File: src/rtl/alu_ctrl_pkg.sv
// Shared constants for the bit-serial ALU sequencer: opcodes, FSM encoding,
// opcode-to-slice select decode and the reversible-gate primitives used by the slice.
package alu_ctrl_pkg;

  localparam logic [2:0] OP_ADD   = 3'b000;
  localparam logic [2:0] OP_SUB   = 3'b001;
  localparam logic [2:0] OP_AND   = 3'b010;
  localparam logic [2:0] OP_OR    = 3'b011;
  localparam logic [2:0] OP_XOR   = 3'b100;
  localparam logic [2:0] OP_XNOR  = 3'b101;
  localparam logic [2:0] OP_NOTA  = 3'b110;
  localparam logic [2:0] OP_PASSA = 3'b111;

  localparam logic [1:0] ST_IDLE = 2'd0;
  localparam logic [1:0] ST_RUN  = 2'd1;
  localparam logic [1:0] ST_DONE = 2'd2;

  // Select bit positions and function field values for the 1-bit slice.
  localparam int SEL_INVB = 0;
  localparam int SEL_CEN  = 1;

  localparam logic [1:0] FN_SUM  = 2'b00;
  localparam logic [1:0] FN_AND  = 2'b01;
  localparam logic [1:0] FN_OR   = 2'b10;
  localparam logic [1:0] FN_PASS = 2'b11;

  // In the pass function B is unused, so the invert bit is reused to invert A.
  localparam logic [3:0] SEL_ADD   = {FN_SUM,  2'b10};
  localparam logic [3:0] SEL_SUB   = {FN_SUM,  2'b11};
  localparam logic [3:0] SEL_AND   = {FN_AND,  2'b00};
  localparam logic [3:0] SEL_OR    = {FN_OR,   2'b00};
  localparam logic [3:0] SEL_XOR   = {FN_SUM,  2'b00};
  localparam logic [3:0] SEL_XNOR  = {FN_SUM,  2'b01};
  localparam logic [3:0] SEL_NOTA  = {FN_PASS, 2'b01};
  localparam logic [3:0] SEL_PASSA = {FN_PASS, 2'b00};

  localparam logic [31:0] SEL_TABLE = {SEL_PASSA, SEL_NOTA, SEL_XNOR, SEL_XOR,
                                       SEL_OR,    SEL_AND,  SEL_SUB,  SEL_ADD};

  function automatic logic [3:0] decode_sel(input logic [2:0] op);
    return SEL_TABLE[{op, 2'b00} +: 4];
  endfunction

  // Feynman (controlled-NOT) cell: target output only.
  function automatic logic cnot(input logic ctrl, input logic tgt);
    return tgt ^ ctrl;
  endfunction

  // Toffoli (controlled-controlled-NOT) cell: target output only.
  function automatic logic toffoli(input logic c1, input logic c2, input logic tgt);
    return tgt ^ (c1 & c2);
  endfunction

endpackage

File: src/rtl/alu_bit_slice.sv
// Combinational 1-bit function-generator slice built from CNOT/Toffoli cells.
// s[0] inverts B (or A in pass mode), s[1] enables the carry chain, s[3:2] picks the function.
module alu_bit_slice
  import alu_ctrl_pkg::*;
(
  input  logic       a,
  input  logic       b,
  input  logic       cin,
  input  logic [3:0] s,
  output logic       r,
  output logic       cout
);

  logic bx;
  logic cin_g;
  logic p;
  logic g;
  logic sum;
  logic c_raw;

  assign bx    = cnot(s[SEL_INVB], b);
  assign cin_g = toffoli(s[SEL_CEN], cin, 1'b0);
  assign p     = cnot(a, bx);
  assign g     = toffoli(a, bx, 1'b0);
  assign sum   = cnot(p, cin_g);
  // Generate and propagate-with-carry are mutually exclusive, so XOR acts as OR here.
  assign c_raw = toffoli(p, cin_g, g);
  assign cout  = toffoli(s[SEL_CEN], c_raw, 1'b0);

  // NOTE: assign a default before the case so every path drives r and no latch is inferred.
  always_comb begin
    r = sum;
    case (s[3:2])
      FN_SUM:  r = sum;
      FN_AND:  r = g;
      FN_OR:   r = cnot(p, g);
      FN_PASS: r = cnot(a, s[SEL_INVB]);
      default: r = sum;
    endcase
  end

endmodule

File: src/rtl/bitserial_alu_ctrl.sv
// Sequencer that runs one alu_bit_slice LSB-first over WIDTH bits, one bit per clock,
// with the ripple carry held in a register between bits.
module bitserial_alu_ctrl
  import alu_ctrl_pkg::*;
#(
  parameter  int WIDTH = 8,
  localparam int CNT_W = $clog2(WIDTH)
) (
  input  logic             clk,
  input  logic             rst,
  input  logic             start,
  input  logic [2:0]       op,
  input  logic [WIDTH-1:0] a,
  input  logic [WIDTH-1:0] b,
  output logic             busy,
  output logic             done,
  output logic [WIDTH-1:0] result,
  output logic             carry_out,
  output logic             zero
);

  localparam logic [CNT_W-1:0] LAST_BIT = CNT_W'(WIDTH - 1);

  logic [1:0]       state;
  logic [CNT_W-1:0] cnt;
  logic             carry_q;
  logic [WIDTH-1:0] a_l;
  logic [WIDTH-1:0] b_l;
  logic [2:0]       op_l;
  logic [WIDTH-1:0] shreg;
  logic [WIDTH-1:0] shreg_next;
  logic [3:0]       sel;
  logic             r_bit;
  logic             cout_bit;

  assign sel        = decode_sel(op_l);
  assign shreg_next = {r_bit, shreg[WIDTH-1:1]};

  alu_bit_slice u_slice (
    .a    (a_l[cnt]),
    .b    (b_l[cnt]),
    .cin  (carry_q),
    .s    (sel),
    .r    (r_bit),
    .cout (cout_bit)
  );

  // NOTE: reset is synchronous and sampled inside the clocked block; all state uses
  // non-blocking assignments so every register sees pre-edge values of the others.
  always_ff @(posedge clk) begin
    if (rst) begin
      state     <= ST_IDLE;
      cnt       <= '0;
      carry_q   <= 1'b0;
      a_l       <= '0;
      b_l       <= '0;
      op_l      <= OP_ADD;
      shreg     <= '0;
      result    <= '0;
      carry_out <= 1'b0;
      zero      <= 1'b0;
    end else begin
      case (state)
        ST_IDLE: begin
          if (start) begin
            a_l     <= a;
            b_l     <= b;
            op_l    <= op;
            carry_q <= (op == OP_SUB);
            cnt     <= '0;
            state   <= ST_RUN;
          end
        end
        ST_RUN: begin
          shreg   <= shreg_next;
          carry_q <= cout_bit;
          cnt     <= cnt + 1'b1;
          // Outputs are only published here so they never glitch mid-operation.
          if (cnt == LAST_BIT) begin
            result    <= shreg_next;
            carry_out <= cout_bit;
            zero      <= (shreg_next == '0);
            state     <= ST_DONE;
          end
        end
        ST_DONE: state <= ST_IDLE;
        default: state <= ST_IDLE;
      endcase
    end
  end

  assign busy = (state != ST_IDLE);
  assign done = (state == ST_DONE);

endmodule

File: config.mk
export PLATFORM = ihp-sg13g2
export DESIGN_NAME = bitserial_alu_ctrl
export DESIGN_NICKNAME = d
export VERILOG_FILES = /design/src/rtl/alu_ctrl_pkg.sv /design/src/rtl/alu_bit_slice.sv /design/src/rtl/bitserial_alu_ctrl.sv
export SDC_FILE = /design/constraint.sdc
export NUM_CORES = 1
export LEC_CHECK = 0
export BUFFER_PORTS_ARGS = -buffer_cell sg13g2_buf_2
export CAP_MARGIN = 20
export CORE_ASPECT_RATIO = 0.7
export CORE_MARGIN = 20
export CORE_UTILIZATION = 51
export CTS_CLUSTER_SIZE = 4
export DETAILED_ROUTE_END_ITERATION = 10
export PLACE_DENSITY = 0.74
export SYNTH_ARGS = -nofsm -noshare
export SYNTH_HDL_FRONTEND = slang
export SYNTH_HIERARCHICAL = 1
export SYNTH_SLANG_ARGS = --single-unit
export TNS_END_PERCENT = 20
File: constraint.sdc
create_clock -name clk -period 4.2 [get_ports clk]
set_input_delay 0.42 -clock clk [delete_from_list [all_inputs] [get_ports clk]]
set_output_delay 0.42 -clock clk [all_outputs]
set_load 0.01 [all_outputs]
==> results of run 1 <==
## logic make-up after synthesis
kind of cell | Yosys count
AND/OR/NAND/NOR | 123
AO/OA/AOI/OAI | 58
flip-flops | 46
buffers and inverters | 23
multiplexers | 9
XOR/XNOR | 2
other | 1
## power by group through the flow
stage	clock network (µW)	logic, µW	registers [µW]
detailed placement	0	63.2	625
CTS	179	63.3	617
global route	196	72.1	618
global placement	0	61.5	625
finish	173	64.3	618
floorplan	0	51.5	621
## flip-flops by register name, indices dropped and copies added (netlist names), 2 cells and up
| signal | flops |
|---|---|
| a_l | 8 |
| sel | 4 |
| b_l | 8 |
| state | 2 |
| cnt | 3 |
| shreg | 7 |
| result | 8 |
| op_l | 3 |
## placed cells by master (no fill, tap or decap), drive strengths merged
cell type,instances
nand2,78
buf,60
dfrbpq,46
tiehi,46
a21oi,42
nor2,13
o21ai,11
nand2b,9
inv,9
nor3,7
mux2,5
mux4,4
nor2b,4
nand3b,3
a22oi,3
nand3,2
nand4,2
or3,2
nor4,2
and2,1
a221oi,1
xor2,1
a21o,1
xnor2,1
## cell type report
class | instances | area [µm²] | area share
clock buffers | 9 | 130.6 | 0.02613
clock inverters | 2 | 10.89 | 0.002178
inverters | 7 | 39.92 | 0.007985
multi-input cells | 192 | 1800 | 0.3601
flip-flops and latches | 46 | 2253 | 0.4508
tie cells | 46 | 333.8 | 0.06679
repair buffers | 51 | 430.0 | 0.08603
## routing by layer
| layer | track usage | vias up |
|---|---|---|
| Metal5 | 0 | - |
| Metal1 | - | 1056 |
| Metal3 | 0.1057 | 22 |
| Metal4 | 0 | 2 |
| Metal2 | 0.1407 | 860 |
## per-stage QoR
step                      cell area [µm²]    util  worst slack (ns)  instances  hold WS, ns
after floorplan                      4663       -             2.682        307       0.2772
after global placement               4857  0.6153             2.381        342       0.2878
after detailed placement             4857  0.6153             2.295        342       0.2906
after CTS                            4999  0.6332             2.276        353       0.3034
after global routing                 4999  0.6332             2.106        353       0.3039
final                                4999  0.6332             2.253        353       0.3007
## worst paths after layout
path | endpoint | slack, ns | cells past startpoint
worst max-delay path | zero | 2.25 | 11
worst min-delay path | result[7] | 0.30 | 2
worst max register to register | zero | 2.25 | 11
worst min register to register | result[7] | 0.30 | 2
## worst max-delay path, stage by stage (launching register included)
cell and delay [ns]:
dfrbpq_1 0.27, buf_1 0.20, mux4_1 0.27, mux2_1 0.14
buf_1 0.16, nand2b_1 0.07, o21ai_1 0.06, nor4_1 0.15
a22oi_1 0.15, nor4_1 0.16, nand4_1 0.14, o21ai_1 0.05
==> flow_metrics.tcl, run 1 <==
set metrics [dict create \
    crit_path_end_kind "flop" \
    synthSimpleGateAreaFrac 0.2276 \
    ir_drop_mv 1.397 \
    netlist.area_leader.share 0.5197 \
    cts_tree "built" \
    setup.worst_path.start_class "flop" \
    final.fill_count 420 \
    drt_first_pass_iters 4 \
    drv_fanout 0 \
    setup_violations 0 \
    yosys.area.top_type "dfrbpq_1" \
    cts-root-buf "buf_4" \
    cts_buffers 9 \
    synth_area_leaders "dfrbpq_1, nand2_1, a21oi_1" \
    num_antenna_cells 0 \
    power_density_nw_per_um2 170.9 \
    grt_pass1_wl_um 12200 \
    p_leak_uw 0.1996 \
    synthCells 262 \
    clockBufferDepth 2 \
    overflow 0 \
    dieArea_um2 17600 \
    dr.max_layer_used "Metal5" \
    cts_setup_buffers 0 \
    run_status "finished clean" \
    netlist_area_um2 4336 \
    synth.area.mux_share 0.05607 \
    cts_hold_buf 0 \
    cts_sinks 46 \
    clock_skew_ns 0.004446 \
    avgViaCountPerCell 5.496 \
    grt_max_degree 9 \
    p_comb_frac 0.075 \
    wl_metal3_um 3373 \
    drc 0 \
    core.rowCount 19 \
    rsz0062_at_grt "no" \
    finalHoldViolCount 0 \
    r2r_start "cnt[0]" \
    worstSkewPairLatency_ns 0.23 \
    yosysSeqAreaShare 0.5197 \
    slew_headroom 0.8847 \
    io_buffer_count 33 \
    ys_types 31 \
    synth_common_cells "nand2_1, dfrbpq_1, a21oi_1" \
    clkTransAtPathRegs_ns 0.05 \
    taps 0 \
    antenna_found_initial 0 \
    timing.final.crit_period_ns 1.947 \
    worstPathRequired_ns 4.30 \
    htreeDepth 3 \
    num_io_pins 34 \
    worst_slew_pin_slew_ns 0.2890 \
    total_power_uw 854.5 \
    ys.flop_type "dfrbpq_1" \
    synth_comb_area_leader "simple AND/OR/NAND/NOR gates" \
    yosys.area_share.xor_xnor 0.006695 \
    syn_avg_cell_area_um2 16.55 \
    metal4_length_um 109 \
    arrival_ns 2.05 \
    finalCritPeriodShare 0.4636 \
    fmax_mhz 513.5 \
    hp-class "flop to flop" \
    initial_core_util 0.5493 \
    clkPwrFrac 0.202 \
    path_max_fanout 8 \
    dp_hpwl_um 5820 \
    synth_seq_cells 46 \
    postCtsResizedCells 0 \
    drt_iter0_markers 113 \
    setup_tns_ns 0 \
    p_int_uw 717.0 \
    synth.most_common_cell "nand2_1" \
    maxSlewViolCount 0 \
    wl_metal2_um 3769 \
    grt_usage 0.06080 \
    ys_warn_count 4 \
    fin_nets 375 \
    path_class "flop to flop" \
    drive_gt1_frac 0.1303 \
    drt-total-wl_um 7269 \
    ant_nets 0 \
    die_h_um 117.2 \
    place.gp.congestion 0.4988 \
    synth_compound_area_frac 0.1247 \
    holdCritStartpoint "result[7]" \
    area_growth_pct 15.27 \
    fp.dieW_um 150.2 \
    floorplan.core_area_um2 7894 \
    grt_pass1_vias 2066 \
    cp-startpoint "cnt[0]" \
    seqPwrFrac 0.723 \
    drv_cap 0 \
    wire_per_inst_um 20.59 \
    vias 1940 \
    netSwitchingPower_uw 137.3 \
    sw_frac_of_total 0.1606 \
]
Power figures use the tool's default switching activity.
==> run 2, diff against run 1 <==
--- a/config.mk
+++ b/config.mk
@@ -12,7 +12,7 @@
 export CORE_UTILIZATION = 51
 export CTS_CLUSTER_SIZE = 4
 export DETAILED_ROUTE_END_ITERATION = 10
-export PLACE_DENSITY = 0.74
+export PLACE_DENSITY = 0.76
 export SYNTH_ARGS = -nofsm -noshare
 export SYNTH_HDL_FRONTEND = slang
 export SYNTH_HIERARCHICAL = 1
==> constraint.sdc (replaced) <==
create_clock -name clk -period 1.66 [get_ports clk]
set_input_delay 0.166 -clock clk [delete_from_list [all_inputs] [get_ports clk]]
set_output_delay 0.166 -clock clk [all_outputs]
set_load 0.01 [all_outputs]
==> run 2 against run 1 <==
Critical path depth fell by 1. Combinational power grew to 2.6 times the previous value. Count of clock-buffer cells in the layout stayed put. Global-route usage decreased by 0.21 points. Cell area grew 1.3%. Setup slack got worse by 2.2 ns. Sequential power grew to 2.5 times the previous value. Register-to-register slack lost 2.2 ns. Critical path type unchanged. Critical endpoint unchanged. Largest power group unchanged. Highest routed layer unchanged.
==> flow_metrics.tcl, run 2 (synthesis results as in run 1) <==
set metrics [dict create \
    initial_core_util 0.5493 \
    fp.dieW_um 150.2 \
    hold_end "a_l[4]" \
    p_leak_uw 0.1965 \
    num_antenna_cells 0 \
    slowest_stage "dfrbpq_2" \
    antenna_found_initial 0 \
    cts_buffers 9 \
    final.fill_count 408 \
    finish.instance_area_um2 5066 \
    wire_per_inst_um 20.21 \
    finalHoldViolCount 0 \
    avgViaCountPerCell 5.401 \
    cp-startpoint "cnt[0]" \
    total_power_uw 2163 \
    crit_top_cell "o21ai_1" \
    path_cells "mux4_1 > mux2_2 > buf_4 > o21ai_1 > a21oi_1 > nor3_1 > a22oi_1 > nor4_2 > nand4_1 > o21ai_1" \
    sw_frac_of_total 0.1580 \
    finalCritPeriodShare 0.9600 \
    clkTransAtPathRegs_ns 0.04 \
    slowest_delay_ns 0.25 \
    worstPathRequired_ns 1.76 \
    drv_fanout 0 \
    setup.worst_path.start_class "flop" \
    grt_usage 0.05874 \
    drt_first_pass_iters 4 \
    io_buffer_count 33 \
    slew_headroom 0.8895 \
    taps 0 \
    power_density_nw_per_um2 427.0 \
    die_h_um 117.2 \
    clkPwrFrac 0.198 \
    cts-root-buf "buf_4" \
    ant_nets 0 \
    ir_drop_mv 4.843 \
    drt_iter0_markers 81 \
    grt_pass1_wl_um 11580 \
    final_cell_mix "nand2_1, tiehi, dfrbpq_1, a21oi_1, buf_2" \
    clock_skew_ns 0.005329 \
    drv_cap 0 \
    seqPwrFrac 0.723 \
    crit_path_end_kind "flop" \
    holdCritStartpoint "a[4]" \
    arrival_ns 1.69 \
    fmax_mhz 627.5 \
    htreeDepth 3 \
    grt_pass1_vias 1971 \
    overflow 0 \
    cts_tree "built" \
    area_growth_pct 16.82 \
    dp_hpwl_um 5820 \
    r2r_end "zero" \
    hp-class "input port to flop" \
    vias 1928 \
    p_int_uw 1821 \
    regToRegSetupSlack_ns 0.07 \
    netSwitchingPower_uw 341.7 \
    path_max_fanout 5 \
    r2r_start "cnt[0]" \
    drc 0 \
    rr_worst_depth 10 \
    grt_max_degree 9 \
    final_common_cell "nand2_1" \
    timing.final.crit_period_ns 1.594 \
    cts_sinks 46 \
    cts_hold_buf 0 \
    setup_violations 0 \
    floorplan.core_area_um2 7894 \
    fin_nets 379 \
    reg_top3 "a_l x8, b_l x8, result x8" \
    whs_path_depth 3 \
    worstSkewPairLatency_ns 0.23 \
    place_area_um2 4875 \
    core.rowCount 19 \
    place.gp.congestion 0.4957 \
    run_status "finished clean" \
    p_comb_frac 0.079 \
    maxSlewViolCount 0 \
    num_io_pins 34 \
    drt-total-wl_um 7214 \
    dieArea_um2 17600 \
    path_class "flop to flop" \
    worst_slew_pin_slew_ns 0.2771 \
    clockBufferDepth 2 \
    drive_gt1_frac 0.1513 \
]
[run 2: how the worst max path moves through the flow]
stage,cells past startpoint,endpoint,slack [ns]
floorplan,11,zero,0.14
CTS,9,zero,0.02
detailed placement,9,zero,-0.04
global placement,9,zero,0.07
finish,10,zero,0.07
global route,9,zero,-0.01
[run 2: power by group through the flow]
stage / combinational [µW] / clock (µW) / sequential [µW]
final: 170 / 429 / 1560
after global routing: 190 / 485 / 1570
after CTS: 162 / 444 / 1560
after detailed placement: 162 / 0 / 1580
after global placement: 158 / 0 / 1580
after floorplan: 130 / 0 / 1570
[run 2: through the flow]
stage	hold slack [ns]	utilization	setup slack, ns	TNS, ns	cells
finish	0.1038	0.6417	0.06634	0	357
global placement	0.2882	0.6176	0.07337	0	344
detailed placement	0.2875	0.6176	-0.04005	-0.04005	344
global route	0.08160	0.6417	-0.01494	-0.01494	357
floorplan	0.2718	-	0.1419	0	307
CTS	0.09352	0.6357	0.02429	0	355
[run 2: layout make-up]
| type | instances | area [µm²] | share of cell area |
|---|---|---|---|
| clock inverter | 2 | 10.89 | 0.002149 |
| tie | 46 | 333.8 | 0.06590 |
| timing repair buffer | 55 | 471.7 | 0.09312 |
| sequential | 46 | 2255 | 0.4452 |
| inverter | 7 | 39.92 | 0.007880 |
| multi-input combinational | 192 | 1823 | 0.3600 |
| clock buffer | 9 | 130.6 | 0.02579 |
[run 2: worst max-delay path: cells and delay by family, from the launching register on]
kind | cells | cell delay, ns
and+or+nand+nor | 3 | 0.40
AOI/OAI and AO/OA | 4 | 0.30
DFF | 1 | 0.25
muxes | 2 | 0.42
buffers and inverters | 1 | 0.10
[run 2: what timing repair did]
item	4_1_cts	5_1_grt
resized for setup	1	4
setup buffers	0	3
endpoints found under the setup margin	1	2
pin swaps	0	1
[run 2: per-layer routing]
layer	GRT usage	wire, µm	up-vias
Metal2	0.1430	3854	813
Metal4	0.001033	258	2
Metal3	0.09573	3097	52
Metal1	-	-	1061
Metal5	0	3	-
==> run 3, diff against run 2 <==
--- a/config.mk
+++ b/config.mk
@@ -13,6 +13,7 @@
 export CTS_CLUSTER_SIZE = 4
 export DETAILED_ROUTE_END_ITERATION = 10
 export PLACE_DENSITY = 0.76
+export SETUP_SLACK_MARGIN = 0.2
 export SYNTH_ARGS = -nofsm -noshare
 export SYNTH_HDL_FRONTEND = slang
 export SYNTH_HIERARCHICAL = 1
==> run 3 against run 2 <==
Flip-flop and latch count is the same. Sequential power is essentially flat. Critical path type unchanged. Clock power grew 3%.
==> flow_metrics.tcl, run 3 (synthesis results as in run 1) <==
set metrics [dict create \
    metal4_length_um 75 \
    worstSkewPairLatency_ns 0.23 \
    setup.worst_path.start_class "flop" \
    reg_top3 "a_l x8, b_l x8, result x8" \
    overflow 0 \
    clockBufferDepth 2 \
    cts_sinks 46 \
    dieArea_um2 17600 \
    run_status "finished clean" \
    antenna_found_initial 0 \
    cts_tree "built" \
    fp.dieW_um 150.2 \
    ant_nets 0 \
    htreeDepth 3 \
    path_cells "mux4_1 > mux2_2 > buf_2 > nor2_2 > mux2_1 > a22oi_1 > a22oi_1 > buf_2 > nand2_1 > a21oi_1" \
    path_class "flop to flop" \
    drt-total-wl_um 7550 \
    num_io_pins 34 \
    core.rowCount 19 \
    slowest_stage "dfrbpq_2" \
    fin_nets 378 \
    timing.final.crit_period_ns 1.559 \
    p_leak_uw 0.1964 \
    crit_path_end_kind "flop" \
    worst_slew_pin_slew_ns 0.2957 \
    wl_metal2_um 4094 \
    grt_pass1_vias 2156 \
    drv_fanout 0 \
    final_cell_mix "nand2_1, tiehi, dfrbpq_1, a21oi_1, buf_2" \
    avgViaCountPerCell 5.520 \
    arrival_ns 1.67 \
    floorplan.core_area_um2 7894 \
    wl_metal3_um 3380 \
    final_common_cell "nand2_1" \
    finish.instance_area_um2 5062 \
    fmax_mhz 641.5 \
    setup_tns_ns 0 \
    rsz0062_at_grt "yes" \
    finalCritPeriodShare 0.9390 \
    setup_violations 0 \
    drt_iter0_markers 84 \
    area_growth_pct 16.74 \
    grt_usage 0.06320 \
    path_max_fanout 7 \
    dp_hpwl_um 5910 \
    io_buffer_count 33 \
    power_density_nw_per_um2 429.9 \
    initial_core_util 0.5493 \
    drv_cap 0 \
    num_antenna_cells 0 \
    place_area_um2 4852 \
    clock_skew_ns 0.003927 \
    slowest_delay_ns 0.26 \
    ir_drop_mv 4.697 \
    taps 0 \
    drive_gt1_frac 0.1545 \
    grt_max_degree 9 \
    wire_per_inst_um 21.21 \
    grt_pass1_wl_um 12460 \
    clkTransAtPathRegs_ns 0.05 \
    finalHoldViolCount 0 \
    die_h_um 117.2 \
    vias 1965 \
    drt_first_pass_iters 4 \
    maxSlewViolCount 0 \
    hp-class "input port to flop" \
    drc 0 \
    final.fill_count 410 \
    slew_headroom 0.8821 \
    cts-root-buf "buf_4" \
    worstPathRequired_ns 1.77 \
    place.gp.congestion 0.4975 \
    cts_hold_buf 0 \
    cts_buffers 9 \
]
==> run 3: cell count changes in the layout (fill, tap and decap cells not counted), sizes merged <==
cell	previous run	this run
buf	64	63
==> run 3: layout make-up <==
cell class                 instances  area [µm²]  share of cell area
sequential                        46        2255              0.4455
timing repair buffer              54       455.4             0.08996
inverter                           7       39.92            0.007885
clock buffer                       9       130.6             0.02581
clock inverter                     2       10.89            0.002151
tie                               46       333.8             0.06595
multi-input combinational        192        1836              0.3627
==> run 3: final timing paths <==
kind | from | end | slack (ns) | cells after the start
hold reg to reg | carry_out | carry_out | 0.30 | 2
setup reg to reg | cnt[0] | shreg[7] | 0.10 | 10
setup / recovery | cnt[0] | shreg[7] | 0.10 | 10
hold / removal | a[4] | a_l[4] | 0.1 | 3
==> run 3: stage by stage <==
step | worst slack (ns) | utilization | hold WS [ns] | cells | power (µW)
2_1_floorplan | 0.2098 | - | 0.2718 | 307 | 1703
3_3_place_gp | 0.1790 | 0.6146 | 0.2842 | 341 | 1737
3_5_place_dp | 0.05279 | 0.6146 | 0.2905 | 341 | 1743
4_1_cts | 0.1523 | 0.6380 | 0.09215 | 355 | 2178
5_1_grt | 0.02960 | 0.6412 | 0.07596 | 356 | 2250
6_report | 0.1012 | 0.6412 | 0.09904 | 356 | 2176
==> run 3: routing by layer <==
layer,GRT usage,vias to the layer above,part of all wire
Metal1,-,1058,-
Metal2,0.1484,891,0.54
Metal3,0.1082,16,0.45
Metal4,0,0,0.0099
Metal5,0,-,0
==> run 3: repair_timing <==
action / in CTS / in global routing
gates resized for setup: 6 / 2
pin swaps: 1 / 2
endpoints found under the hold margin: 0 / 0
setup buffers: 3 / 1
endpoints found under the setup margin: 3 / 3
==> run 3: power breakdown <==
part           switching, µW  internal, µW
Sequential              25.1          1540
Clock                    237           203
Combinational           93.9          77.8
==> run 3: critical path: cells and delay by family (launching register included) <==
family | cells | cell delay, ns
compound gates | 3 | 0.29
buf+inv | 2 | 0.22
simple gates | 2 | 0.11
flops | 1 | 0.26
mux | 3 | 0.56
